## src/rtl/uart_pkg.sv

```systemverilog
// rtl/uart_pkg.sv - shared UART encodings: FSM states, legal PRESCALE ratios, parity type
package uart_pkg;

  localparam logic [2:0] ST_IDLE   = 3'd0;
  localparam logic [2:0] ST_START  = 3'd1;
  localparam logic [2:0] ST_DATA   = 3'd2;
  localparam logic [2:0] ST_PARITY = 3'd3;
  localparam logic [2:0] ST_STOP   = 3'd4;

  typedef enum logic [2:0] {
    IDLE   = ST_IDLE,
    START  = ST_START,
    DATA   = ST_DATA,
    PARITY = ST_PARITY,
    STOP   = ST_STOP
  } rx_state_e;

  localparam int PRESCALE_8  = 8;
  localparam int PRESCALE_16 = 16;
  localparam int PRESCALE_32 = 32;

  // Parity type encoding shared with the transmitter
  localparam logic PAR_EVEN = 1'b0;
  localparam logic PAR_ODD  = 1'b1;

endpackage

```

## src/rtl/uart_rx_sampler.sv

```systemverilog
// rtl/uart_rx_sampler.sv - per-bit edge/bit counters and mid-bit sampling for uart_rx
// UART_RX_MAJORITY_EN selects a 3-sample majority vote; otherwise one mid-bit sample.
module uart_rx_sampler
  import uart_pkg::*;
#(
  parameter int PRESCALE_W = 6,
  parameter int BIT_CNT_W  = 4
) (
  input  logic                  clk,
  input  logic                  rst,
  input  logic                  start,
  input  logic                  active,
  input  logic [PRESCALE_W-1:0] prescale,
  input  logic                  rx_in,
  output logic                  sampled_bit,
  output logic                  sample_valid,
  output logic                  bit_done,
  output logic                  bit_end_next,
  output logic [BIT_CNT_W-1:0]  bit_cnt
);

  localparam logic [PRESCALE_W-1:0] E_ONE = PRESCALE_W'(1);
  localparam logic [PRESCALE_W-1:0] E_TWO = PRESCALE_W'(2);
  localparam logic [BIT_CNT_W-1:0]  B_ONE = BIT_CNT_W'(1);

`ifdef UART_RX_MAJORITY_EN
  localparam int NSAMP = 3;
`else
  localparam int NSAMP = 1;
`endif

  logic [PRESCALE_W-1:0] edge_cnt_q, edge_cnt_d;
  logic [BIT_CNT_W-1:0]  bit_cnt_q, bit_cnt_d;
  logic [NSAMP-1:0]      samp_q, samp_d;
  logic [PRESCALE_W-1:0] half, last;

  assign half = prescale >> 1;
  assign last = prescale - E_ONE;

  always_comb begin
    edge_cnt_d = edge_cnt_q;
    bit_cnt_d  = bit_cnt_q;
    samp_d     = samp_q;
    if (start) begin
      // The detection cycle itself is edge 0 of the start bit
      edge_cnt_d = E_ONE;
      bit_cnt_d  = '0;
    end else if (active) begin
      if (edge_cnt_q == last) begin
        edge_cnt_d = '0;
        bit_cnt_d  = bit_cnt_q + B_ONE;
      end else begin
        edge_cnt_d = edge_cnt_q + E_ONE;
      end
`ifdef UART_RX_MAJORITY_EN
      if (edge_cnt_q == half - E_ONE) samp_d[0] = rx_in;
      if (edge_cnt_q == half)         samp_d[1] = rx_in;
      if (edge_cnt_q == half + E_ONE) samp_d[2] = rx_in;
`else
      if (edge_cnt_q == half)         samp_d[0] = rx_in;
`endif
    end else begin
      edge_cnt_d = '0;
      bit_cnt_d  = '0;
    end
  end

  always_ff @(posedge clk or posedge rst) begin
    if (rst) begin
      edge_cnt_q <= '0;
      bit_cnt_q  <= '0;
      samp_q     <= '0;
    end else begin
      edge_cnt_q <= edge_cnt_d;
      bit_cnt_q  <= bit_cnt_d;
      samp_q     <= samp_d;
    end
  end

`ifdef UART_RX_MAJORITY_EN
  assign sampled_bit  = (samp_q[0] & samp_q[1]) | (samp_q[0] & samp_q[2]) | (samp_q[1] & samp_q[2]);
  assign sample_valid = active && (edge_cnt_q == half + E_TWO);
`else
  assign sampled_bit  = samp_q[0];
  assign sample_valid = active && (edge_cnt_q == half + E_ONE);
`endif

  // bit_end_next lets the top register a result that is visible on the last edge
  assign bit_done     = active && (edge_cnt_q == last);
  assign bit_end_next = active && (edge_cnt_q == prescale - E_TWO);
  assign bit_cnt      = bit_cnt_q;

endmodule

```

## src/rtl/uart_rx.sv

```systemverilog
// rtl/uart_rx.sv - oversampling UART receiver: start detect, LSB-first deserialize, parity/stop check
module uart_rx #(
  parameter int DATA_WIDTH = 8,
  parameter int PRESCALE_W = 6
) (
  input  logic                  CLK,
  input  logic                  RST,
  input  logic                  RX_IN,
  input  logic [PRESCALE_W-1:0] PRESCALE,
  input  logic                  PAR_EN,
  input  logic                  PAR_TYP,
  output logic [DATA_WIDTH-1:0] P_DATA,
  output logic                  DATA_VALID,
  output logic                  PAR_ERR,
  output logic                  STP_ERR
);
  import uart_pkg::*;

  localparam int BIT_CNT_W = $clog2(DATA_WIDTH + 3);
  localparam logic [BIT_CNT_W-1:0] LAST_DATA_BIT = BIT_CNT_W'(DATA_WIDTH);

  rx_state_e             state_q, state_d;
  logic [PRESCALE_W-1:0] prescale_q, prescale_d;
  logic                  par_en_q, par_en_d;
  logic                  par_typ_q, par_typ_d;
  logic [DATA_WIDTH-1:0] shift_q, shift_d;
  logic [DATA_WIDTH-1:0] p_data_q, p_data_d;
  logic                  data_valid_q, data_valid_d;
  logic                  par_err_q, par_err_d;
  logic                  stp_err_q, stp_err_d;

  logic                  frame_start, frame_active;
  logic                  sampled_bit, sample_valid, bit_done, bit_end_next;
  logic [BIT_CNT_W-1:0]  bit_cnt;

  assign frame_start  = (state_q == IDLE) && !RX_IN;
  assign frame_active = (state_q != IDLE);

  uart_rx_sampler #(
    .PRESCALE_W(PRESCALE_W),
    .BIT_CNT_W (BIT_CNT_W)
  ) u_sampler (
    .clk         (CLK),
    .rst         (RST),
    .start       (frame_start),
    .active      (frame_active),
    .prescale    (prescale_q),
    .rx_in       (RX_IN),
    .sampled_bit (sampled_bit),
    .sample_valid(sample_valid),
    .bit_done    (bit_done),
    .bit_end_next(bit_end_next),
    .bit_cnt     (bit_cnt)
  );

  always_comb begin
    state_d      = state_q;
    prescale_d   = prescale_q;
    par_en_d     = par_en_q;
    par_typ_d    = par_typ_q;
    shift_d      = shift_q;
    p_data_d     = p_data_q;
    data_valid_d = 1'b0;
    par_err_d    = par_err_q;
    stp_err_d    = stp_err_q;
    case (state_q)
      IDLE: begin
        if (!RX_IN) begin
          state_d    = START;
          prescale_d = PRESCALE;
          par_en_d   = PAR_EN;
          par_typ_d  = PAR_TYP;
        end
      end
      START: begin
        if (sample_valid && sampled_bit) begin
          state_d = IDLE;
        end else if (bit_done) begin
          state_d   = DATA;
          par_err_d = 1'b0;
          stp_err_d = 1'b0;
        end
      end
      DATA: begin
        // Right shift: after DATA_WIDTH bits the first one lands in bit 0
        if (sample_valid) shift_d = {sampled_bit, shift_q[DATA_WIDTH-1:1]};
        if (bit_done && bit_cnt == LAST_DATA_BIT) state_d = par_en_q ? PARITY : STOP;
      end
      PARITY: begin
        if (bit_done) begin
          if (sampled_bit != (^shift_q ^ par_typ_q)) par_err_d = 1'b1;
          state_d = STOP;
        end
      end
      STOP: begin
        // Decided one edge early so the registered pulse lands on the last stop edge
        if (bit_end_next) begin
          stp_err_d = !sampled_bit;
          if (sampled_bit && !par_err_q) begin
            data_valid_d = 1'b1;
            p_data_d     = shift_q;
          end
        end
        if (bit_done) state_d = IDLE;
      end
      default: state_d = IDLE;
    endcase
  end

  always_ff @(posedge CLK or posedge RST) begin
    if (RST) begin
      state_q      <= IDLE;
      prescale_q   <= '0;
      par_en_q     <= 1'b0;
      par_typ_q    <= 1'b0;
      shift_q      <= '0;
      p_data_q     <= '0;
      data_valid_q <= 1'b0;
      par_err_q    <= 1'b0;
      stp_err_q    <= 1'b0;
    end else begin
      state_q      <= state_d;
      prescale_q   <= prescale_d;
      par_en_q     <= par_en_d;
      par_typ_q    <= par_typ_d;
      shift_q      <= shift_d;
      p_data_q     <= p_data_d;
      data_valid_q <= data_valid_d;
      par_err_q    <= par_err_d;
      stp_err_q    <= stp_err_d;
    end
  end

  assign P_DATA     = p_data_q;
  assign DATA_VALID = data_valid_q;
  assign PAR_ERR    = par_err_q;
  assign STP_ERR    = stp_err_q;

endmodule

```

## config.mk

```make
export PLATFORM = asap7
export DESIGN_NAME = uart_rx
export DESIGN_NICKNAME = d
export VERILOG_FILES = /design/src/rtl/uart_pkg.sv /design/src/rtl/uart_rx_sampler.sv /design/src/rtl/uart_rx.sv
export SDC_FILE = /design/constraint.sdc
export NUM_CORES = 1
export LEC_CHECK = 0
export BUFFER_PORTS_ARGS = -buffer_cell BUFx3_ASAP7_75t_R
export CAP_MARGIN = 20
export CORE_MARGIN = 1
export CORE_UTILIZATION = 42
export CORNER = TC
export CTS_BUF_LIST = BUFx8_ASAP7_75t_R
export DETAILED_ROUTE_END_ITERATION = 16
export MAX_ROUTING_LAYER = M5
export SLEW_MARGIN = 40
export SYNTH_ARGS = -nofsm -noshare
export SYNTH_HDL_FRONTEND = slang
export SYNTH_SLANG_ARGS = --single-unit
```

## constraint.sdc

```tcl
# times in ps, capacitances in fF
create_clock -name CLK -period 325 [get_ports CLK]
set_input_delay 48.75 -clock CLK [delete_from_list [all_inputs] [get_ports CLK]]
set_output_delay 48.75 -clock CLK [all_outputs]
set_load 10 [all_outputs]
```

==> flow_metrics.tcl, run 1 <==
set metrics [dict create \
    worstPathArrival_ps 352 \
    final_max_slew_viol_count 0 \
    clk_pin_slew_ps 17 \
    synth_xor_xnor_area_share_pct 12.30 \
    worstHoldStart "PRESCALE[0]" \
    cp-start-kind "register" \
    swShare_pct 35.58 \
    pwr-share-seq_pct 31.8 \
    cts_tree "built" \
    p_total_uw 684.8 \
    fin_crit_sh_pct 98.43 \
    drive_above_1_share_pct 38.73 \
    hold_class "input port to register" \
    avgSynthCellArea_um2 0.1474 \
    ctsLongestPathBuffers 2 \
    diodes 0 \
    powerDensity_nw_per_um2 14760 \
    end_kind "register" \
    rows 34 \
    drt-initial-drc-count 48 \
    post-route-min-period_ps 319.9 \
    first_pass_iters 3 \
    path_delay_family "simple AND/OR/NAND/NOR gates" \
    crit_fanout 5 \
    outcome "completed" \
    vdd_ir_drop_max_mv 4.301 \
    seqCellArea_um2 15.54 \
    synth_comb_area_leader "simple AND/OR/NAND/NOR gates" \
    final_critical_path_setup_slack_ps 5.089 \
    synth.top_cell.area_share_pct 40.86 \
    yosys_warnings 1 \
    path_cells "XOR2x2 -> XOR2x2 -> OR4x2 -> OR3x1 -> XOR2x2 -> AND2x2" \
    coreArea_um2 86.75 \
    clock-root-buffer "BUFx8" \
    globalRouteTotalUtil_pct 7.849 \
    cts_num_sinks 41 \
    dp.final_hpwl_um 478.8 \
    antenna_left 0 \
    netlist_area_um2 38.04 \
    die_area_um2 132.6 \
    synth_compound_area_share_pct 15.25 \
    synth_most_common_cell "DFFASRHQNx1" \
    pwr-share-comb_pct 52.4 \
    num_io_pins 22 \
    area_growth_pct 22.00 \
    fillers 478 \
    holdPathStages 3 \
    synthTopCellsByCount "DFFASRHQNx1, INVx1, NAND2x1" \
    critPathMaxStageDelay_ps 77 \
    drt_wl_total_um 639 \
    yosys.area_share.simple_pct 24.65 \
    cp.required_ps 357 \
    die_h_um 11.52 \
    die_w_um 11.52 \
    ys.flop_type "DFFASRHQNx1" \
    clock_latency_ps 49 \
    synth_top_cell_by_area "DFFASRHQNx1" \
    synth_area_leaders "DFFASRHQNx1, OA21x2, XNOR2x2" \
    drcViolationCount 0 \
    ys_seq_area_share_pct 40.86 \
    multi_input_area_um2 20.16 \
    viasPerCell 5.901 \
    gp_congestion 0.5887 \
    port_buffers 21 \
    slowest_stage "DFFASRHQNx1" \
    intPower_uw 441.1 \
    start_util_pct 43.85 \
    tightest_slew_ps 125.6 \
    grt_pass1_wl_um 1049 \
    cts-htree-levels 2 \
    overflow 0 \
    r2r_slack_ps 5 \
    synthCells 258 \
    grt_max_degree 42 \
    max_freq_mhz 3126 \
    place_ws_ps -1.492 \
    reg2regPathDepth 6 \
    cts-hold-fix-buffers 0 \
    grt_pass1_vias 2244 \
    via_count 2443 \
    cts_inserted_buffers 5 \
    ys_ff_latch 41 \
    worstReg2RegStart "prescale_q[4]" \
    cap_viol_max_count 0 \
    cp.depth 6 \
    avgRoutedWirePerCell_um 1.543 \
    hold_viol 0 \
    ys_async_sr_fraction_pct 100.0 \
    cpMostUsedCell "XOR2x2" \
    rsz0062_at_grt "yes" \
    hold_end "prescale_q[0]" \
    synth.distinct_cells 37 \
    setup_viol 0 \
    r2r-end "u_sampler.bit_cnt[1]" \
    p_leak_nw 35.90 \
    synthAdderAreaFrac_pct 0 \
    finClkSkew_ps 3.119 \
    switching_power_uw 243.7 \
    path_buf_inv 0 \
    fin_nets 356 \
    crit_type "register to register" \
    pwr-share-clk_pct 15.9 \
    relSlewSlack_pct 60.75 \
]
flip-flops by register name (all words and copies together) (netlist names), 3 cells and up:
name and count:
shift_q 8, u_sampler.edge_cnt_q 6, u_sampler.bit_cnt 4, prescale_q 6, state_q 3, P_DATA 8
layout by cell type (no fill, tap or decap), drive strengths merged, types with 2 or more instances in the layout:
master / instances
AND2: 12
AND3: 16
AND4: 5
AND5: 3
AO21: 7
AOI21: 11
AOI211: 3
BUF: 56
DFFASRHQN: 41
INV: 28
NAND2: 23
NOR2: 9
OA21: 22
OAI21: 4
OR2: 6
OR3: 15
OR4: 7
OR5: 2
TIEHI: 41
XNOR2: 15
XOR2: 14
metal layers:
metal	routed length [um]	part of all wire (%)	global-route usage, %
M2	278	44	14.12
M3	320	50	12.02
M4	28	4.4	1.823
M5	12	1.9	1.422
M6	0	0	-
M7	0	0	-
worst max path at each step:
stage / startpoint / end / slack (ps)
final: prescale_q[4] / u_sampler.bit_cnt[1] / 5
after global routing: prescale_q[3] / u_sampler.bit_cnt[1] / -1
after CTS: prescale_q[3] / u_sampler.bit_cnt[1] / 0.8
after detailed placement: prescale_q[3] / shift_q[2] / -1
after global placement: prescale_q[3] / shift_q[3] / 0.3
after floorplan: prescale_q[2] / shift_q[1] / 9
worst register-to-register path: stages (launching register included):
cell and delay, ps:
DFFASRHQNx1 77, XOR2x2 47, XOR2x2 28, OR4x2 53
OR3x1 42, XOR2x2 37, AND2x2 19
logic make-up after synthesis:
logic type,count (synthesis)
AO/OA/AOI/OAI,51
XOR/XNOR,29
buffers and inverters,37
flip-flops,41
other,1
AND/OR/NAND/NOR,99
final cells by class:
type                       instances  area share, %
multi-input combinational        180          43.45
sequential                        41          33.49
inverter                          25          2.356
tap                               68          4.273
tie                               41          3.864
timing repair buffer              51          10.24
clock inverter                     3         0.4398
clock buffer                       5          1.885
per-stage QoR:
step           cell area, um^2  hold slack [ps]  TNS, ps  util [%]  instances
2_1_floorplan            39.79            54.62        0         -        298
3_3_place_gp             43.62            70.11        0     50.29        391
3_5_place_dp             43.62            70.07   -10.20     50.29        391
4_1_cts                  44.70            18.23        0     51.53        399
5_1_grt                  46.41            17.07   -2.255     53.50        414
6_report                 46.41            17.68        0     53.50        414
power by group through the flow:
stage / sequential (mW) / clock, mW / combinational, mW
finish: 0.217 / 0.109 / 0.359
floorplan: 0.217 / 0 / 0.307
global route: 0.222 / 0.116 / 0.376
detailed placement: 0.222 / 0 / 0.345
CTS: 0.218 / 0.111 / 0.346
global placement: 0.221 / 0 / 0.343
what timing repair did:
action,in CTS,in global routing
gates resized for setup,0,4
setup endpoints to repair,0,22
setup buffers,0,14
No activity file was read; power rests on OpenSTA's default activity.
==> run 2: changes to the inputs <==
Settings changed: CORE_UTILIZATION 42 to 24, REMOVE_ABC_BUFFERS set to 1.
==> run 2 against run 1 <==
  * Register-to-register slack hardly changed
  * Global-route usage shrank 2.6 points
  * Sequential share of layout area rose by 0.17 points
  * Final cell count up 3.4%
  * Routed wire length grew 1.6%
  * Design area down 0.50%
  * Count of clock-buffer cells in the layout rose by 2
  * Sequential cell count unchanged
  * Clock skew is 0.53 ps lower
  * Power is 0.82% higher
  * Largest cell class unchanged
==> flow_metrics.tcl, run 2 (same netlist as run 1, synthesis figures left out) <==
set metrics [dict create \
    outcome "completed" \
    cp.required_ps 357 \
    antenna_left 0 \
    pwr-share-clk_pct 18.0 \
    clock_latency_ps 49 \
    post-route-min-period_ps 319.0 \
    fin_nets 346 \
    place_ws_ps -2.861 \
    globalRouteTotalUtil_pct 5.265 \
    ctsLongestPathBuffers 2 \
    hold_viol 0 \
    placedCellCount 416 \
    crit_type "register to register" \
    via_count 2392 \
    p_total_uw 690.4 \
    fillers 735 \
    final_cell_mix "DFFASRHQNx1, TIEHIx1, BUFx3" \
    viasPerCell 5.589 \
    grt_max_degree 42 \
    max_freq_mhz 3135 \
    setup_viol 0 \
    switching_power_uw 239.2 \
    vdd_ir_drop_max_mv 3.594 \
    drt_wl_total_um 649 \
    crit_fanout 12 \
    dp.final_hpwl_um 502.8 \
    coreArea_um2 155.6 \
    cts_num_sinks 41 \
    gp_congestion 0.6153 \
    pwr-share-seq_pct 31.6 \
    m2_length_um 262 \
    cap_viol_max_count 0 \
    tightest_slew_ps 124.9 \
    die_area_um2 212.8 \
    grt_pass1_vias 2340 \
    cts-htree-levels 2 \
    rows 46 \
    avgRoutedWirePerCell_um 1.516 \
    final_max_slew_viol_count 0 \
    area_growth_pct 21.39 \
    worstPathArrival_ps 351 \
    final_critical_path_setup_slack_ps 6.048 \
    end_kind "register" \
    stdcell_count 428 \
    pwr-share-comb_pct 50.4 \
    route.m4.wl_um 33 \
    drt-initial-drc-count 59 \
    powerDensity_nw_per_um2 14950 \
    hold_class "input port to register" \
    fin_crit_sh_pct 98.14 \
    start_util_pct 24.45 \
    relSlewSlack_pct 60.98 \
    stdcell_area_um2 46.17 \
    whs_ps 17.64 \
    overflow 0 \
    clk_pin_slew_ps 16 \
    diodes 0 \
    grt_pass1_wl_um 1096 \
    cts_inserted_buffers 5 \
    num_io_pins 22 \
    drcViolationCount 0 \
    cts-hold-fix-buffers 0 \
    intPower_uw 451.2 \
    final_core_util_pct 29.68 \
    swShare_pct 34.65 \
    clock-root-buffer "BUFx8" \
    wl_m3_um 334 \
    setup_tns_ps 0 \
    placed_area_um2 44.47 \
    die_h_um 14.59 \
    die_w_um 14.59 \
    drive_above_1_share_pct 36.61 \
    rsz0062_at_grt "no" \
    finClkSkew_ps 2.584 \
    cp-start-kind "register" \
    port_buffers 21 \
    cts_tree "built" \
    first_pass_iters 3 \
    p_leak_nw 34.57 \
]
[run 2: layout make-up]
type,count,area [um^2],share of cell area (%)
Tie cell,41,1.793,3.884
Clock inverter,1,0.05832,0.1263
Inverter,25,1.094,2.368
Sequential cell,41,15.54,33.66
Clock buffer,7,1.225,2.652
Multi-Input combinational cell,179,19.87,43.04
Timing Repair Buffer,42,3.907,8.462
Tap cell,92,2.683,5.810
[run 2: power groups by stage]
| stage | Clock, mW | Combinational [mW] | Sequential, mW |
|---|---|---|---|
| floorplan | 0 | 0.287 | 0.227 |
| global placement | 0 | 0.344 | 0.222 |
| detailed placement | 0 | 0.348 | 0.223 |
| CTS | 0.127 | 0.350 | 0.219 |
| global route | 0.133 | 0.365 | 0.223 |
| finish | 0.124 | 0.348 | 0.218 |
[run 2: what timing repair did]
item | in CTS | in global routing
setup endpoints to repair | 4 | 19
gates resized for setup | 0 | 1
pin swaps | 0 | 2
setup buffers | 1 | 3
[run 2: worst max-delay path: stages (launching register included)]
cell,delay [ps]
DFFASRHQNx1,59
BUFx6f,26
AND4x2,37
XOR2x2,28
OR4x2,52
OR3x1,41
XOR2x2,37
AND2x2,19
[run 2: routing by layer]
metal  vias to the layer above  GRT usage (%)  share of wire (%)
M1                         974              -                  -
M2                        1335          8.670                 40
M3                          65          8.354                 51
M4                          18          1.533                5.1
M5                           0          1.111                2.9
M6                           0              -                  0
M7                           -              -                  0
[run 2: path summary, 6_finish.rpt]
| check | from | end | slack [ps] | cells after the start |
|---|---|---|---|---|
| worst max-delay path | prescale_q[2] | u_sampler.bit_cnt[1] | 6 | 7 |
| worst min-delay path | PRESCALE[3] | prescale_q[3] | 18 | 3 |
| worst max register to register | prescale_q[2] | u_sampler.bit_cnt[1] | 6 | 7 |
| worst min register to register | shift_q[6] | shift_q[5] | 69 | 1 |
| max in group asynchronous | RST | u_sampler.bit_cnt[2] | 256 | 3 |
| min in group asynchronous | RST | par_typ_q | 40 | 3 |
==> run 3: changes to the inputs <==
Settings changed: ABC_AREA set to 1.
==> run 3 against run 2 <==
  * Final cell count increased by 20%
  * First-iteration DRC count down 61%
  * Setup slack got worse by 5.2 ps
  * Power grew 40%
  * Via count grew 20%
  * Combinational power grew 91%
  * Critical path type unchanged
  * Critical endpoint is now state_q[2]
  * Largest cell class unchanged
  * Highest routed layer unchanged
==> flow_metrics.tcl, run 3 <==
set metrics [dict create \
    cts_inserted_buffers 5 \
    pwr-share-comb_pct 68.7 \
    antenna_left 0 \
    wl_m3_um 380 \
    first_pass_iters 2 \
    finClkSkew_ps 3.556 \
    viasPerCell 5.565 \
    rows 49 \
    drt-initial-drc-count 23 \
    swShare_pct 48.45 \
    p_leak_nw 39.33 \
    yosys_warnings 1 \
    rsz0062_at_grt "yes" \
    synthAdderAreaFrac_pct 0 \
    via_count 2866 \
    final_critical_path_setup_slack_ps 0.8217 \
    ys_seq_area_share_pct 35.32 \
    switching_power_uw 467.4 \
    max_freq_mhz 3085 \
    placedCellCount 501 \
    outcome "completed" \
    clk_pin_slew_ps 18 \
    cts_tree "built" \
    worstPathArrival_ps 355 \
    synth_area_leaders "DFFASRHQNx1, OAI21x1, NAND2x1" \
    die_w_um 15.54 \
    end_kind "register" \
    crit_type "register to register" \
    gp_congestion 0.5492 \
    pwr-share-clk_pct 11.7 \
    route.m4.wl_um 34 \
    r2r-end "state_q[2]" \
    drive_above_1_share_pct 28.54 \
    hold_class "input port to register" \
    pwr-share-seq_pct 19.6 \
    synth_top_cell_by_area "DFFASRHQNx1" \
    final_max_slew_viol_count 0 \
    grt_pass1_wl_um 1311 \
    ys_async_sr_fraction_pct 100.0 \
    ys_ff_latch 41 \
    powerDensity_nw_per_um2 18150 \
    cp.required_ps 356 \
    relSlewSlack_pct 56.89 \
    synthTopCellsByCount "INVx1, DFFASRHQNx1, NAND2x1" \
    cts-htree-levels 2 \
    synth_xor_xnor_area_share_pct 8.847 \
    final_cell_mix "INVx1, BUFx3, DFFASRHQNx1, TIEHIx1, NAND2x1" \
    ctsLongestPathBuffers 2 \
    drt_wl_total_um 782 \
    cp-start-kind "register" \
    area_growth_pct 20.81 \
    m2_length_um 347 \
    cts_num_sinks 41 \
    overflow 0 \
    globalRouteTotalUtil_pct 5.308 \
    clock_latency_ps 49 \
    grt_pass1_vias 2746 \
    reg2regPathDepth 9 \
    yosys.area_share.simple_pct 28.16 \
    fin_crit_sh_pct 99.75 \
    avgSynthCellArea_um2 0.1342 \
    cap_viol_max_count 0 \
    synth_compound_area_share_pct 18.56 \
    crit_fanout 5 \
    grt_max_degree 42 \
    dp.final_hpwl_um 629.8 \
    start_util_pct 24.64 \
    diodes 0 \
    grt.busiest_layer "M2" \
    post-route-min-period_ps 324.2 \
    tightest_slew_ps 138.0 \
    holdPathStages 2 \
    hold_end "prescale_q[1]" \
    synth.distinct_cells 35 \
    stdcell_count 515 \
    ys.flop_type "DFFASRHQNx1" \
    hold_viol 0 \
    clock-root-buffer "BUFx8" \
    die_area_um2 241.5 \
    synth_most_common_cell "INVx1" \
    place_ws_ps -0.9351 \
    die_h_um 15.54 \
    m3_usage_pct 7.818 \
    synth_comb_area_leader "simple AND/OR/NAND/NOR gates" \
    port_buffers 21 \
    layout_commonest_cell "INVx1" \
    worstHoldStart "PRESCALE[1]" \
    p_total_uw 964.7 \
    r2r_slack_ps 0.8 \
    num_io_pins 22 \
    netlist_area_um2 44.00 \
    fin_nets 427 \
    worstReg2RegStart "prescale_q[3]" \
    drcViolationCount 0 \
    synthCells 328 \
    setup_viol 0 \
    grt_use_m4_pct 0.7921 \
    intPower_uw 497.3 \
    vdd_ir_drop_max_mv 3.761 \
    use_m2_pct 10.12 \
    synth.top_cell.area_share_pct 35.32 \
    avgRoutedWirePerCell_um 1.518 \
    coreArea_um2 178.6 \
]
-- run 3: changes by cell type after synthesis, sizes merged, moves of 7 or more --
cell / delta
NOR2: +30
INV: +27
OAI21: +25
NAND2: +21
OA21: -17
AO21: +14
OR3: -13
XNOR2: -11
NAND3: +7
-- run 3: cell type report --
| cell class | instances | area, um^2 |
|---|---|---|
| clock buffer | 5 | 0.8748 |
| clock inverter | 3 | 0.2624 |
| fill | 834 | 125.4 |
| inverter | 52 | 2.362 |
| multi-input combinational | 224 | 24.71 |
| sequential | 41 | 15.54 |
| tap | 98 | 2.858 |
| tie | 41 | 1.793 |
| timing repair buffer | 51 | 4.753 |
-- run 3: worst max-delay path by stage --
stage                     slack, ps         end  depth (start not counted)          start
after floorplan                 -85   P_DATA[0]                          8  prescale_q[1]
after global placement            3  state_q[2]                          9  prescale_q[3]
after detailed placement       -0.9  state_q[2]                          9  prescale_q[3]
after CTS                       0.6     STP_ERR                         11  prescale_q[3]
after global routing            -11  state_q[2]                          9  prescale_q[3]
final                           0.8  state_q[2]                          9  prescale_q[3]
-- run 3: through the flow --
stage	instance area, um^2	utilization [%]	hold WS, ps	setup TNS [ps]
finish	53.16	29.76	17.50	0
global route	53.16	29.76	15.90	-59.08
CTS	52.52	29.40	17.46	0
detailed placement	51.21	28.67	57.08	-1.294
global placement	51.21	28.67	56.71	0
floorplan	44.15	-	54.85	-1230
-- run 3: kinds of logic after synthesis --
family / after synthesis
xor+xnor: 24
flops: 41
buf+inv: 63
compound gates: 75
other cells: 1
simple gates: 124
-- run 3: metal layers --
layer / up-vias / part of all wire (%)
M5: 0 / 2.6
M7: - / 0
M2: 1596 / 44
M6: 0 / 0
M3: 96 / 49
M4: 15 / 4.3
M1: 1159 / -
-- run 3: timing repair --
action / in CTS / in global routing
endpoints found under the setup margin: 4 / 22
pin swaps: 6 / 6
hold buffers: 0 / 0
gates cloned: 0 / 1
resized for setup: 0 / 5
setup buffers: 2 / 3
-- run 3: critical path, cell delays in order (launching register included) --
cell,delay [ps]
DFFASRHQNx1,81
NAND2x1,32
NOR3x1,32
XOR2x2,43
AOI21x1,15
NAND3x2,26
INVx3,16
AOI21x1,27
OAI21x1,18
NAND2x2,15
-- run 3: power by group through the flow --
stage	Combinational (mW)	Sequential, mW	Clock (mW)
6_report	0.663	0.189	0.113
5_1_grt	0.699	0.192	0.120
4_1_cts	0.650	0.190	0.116
3_5_place_dp	0.642	0.192	0
3_3_place_gp	0.637	0.192	0
2_1_floorplan	0.509	0.215	0
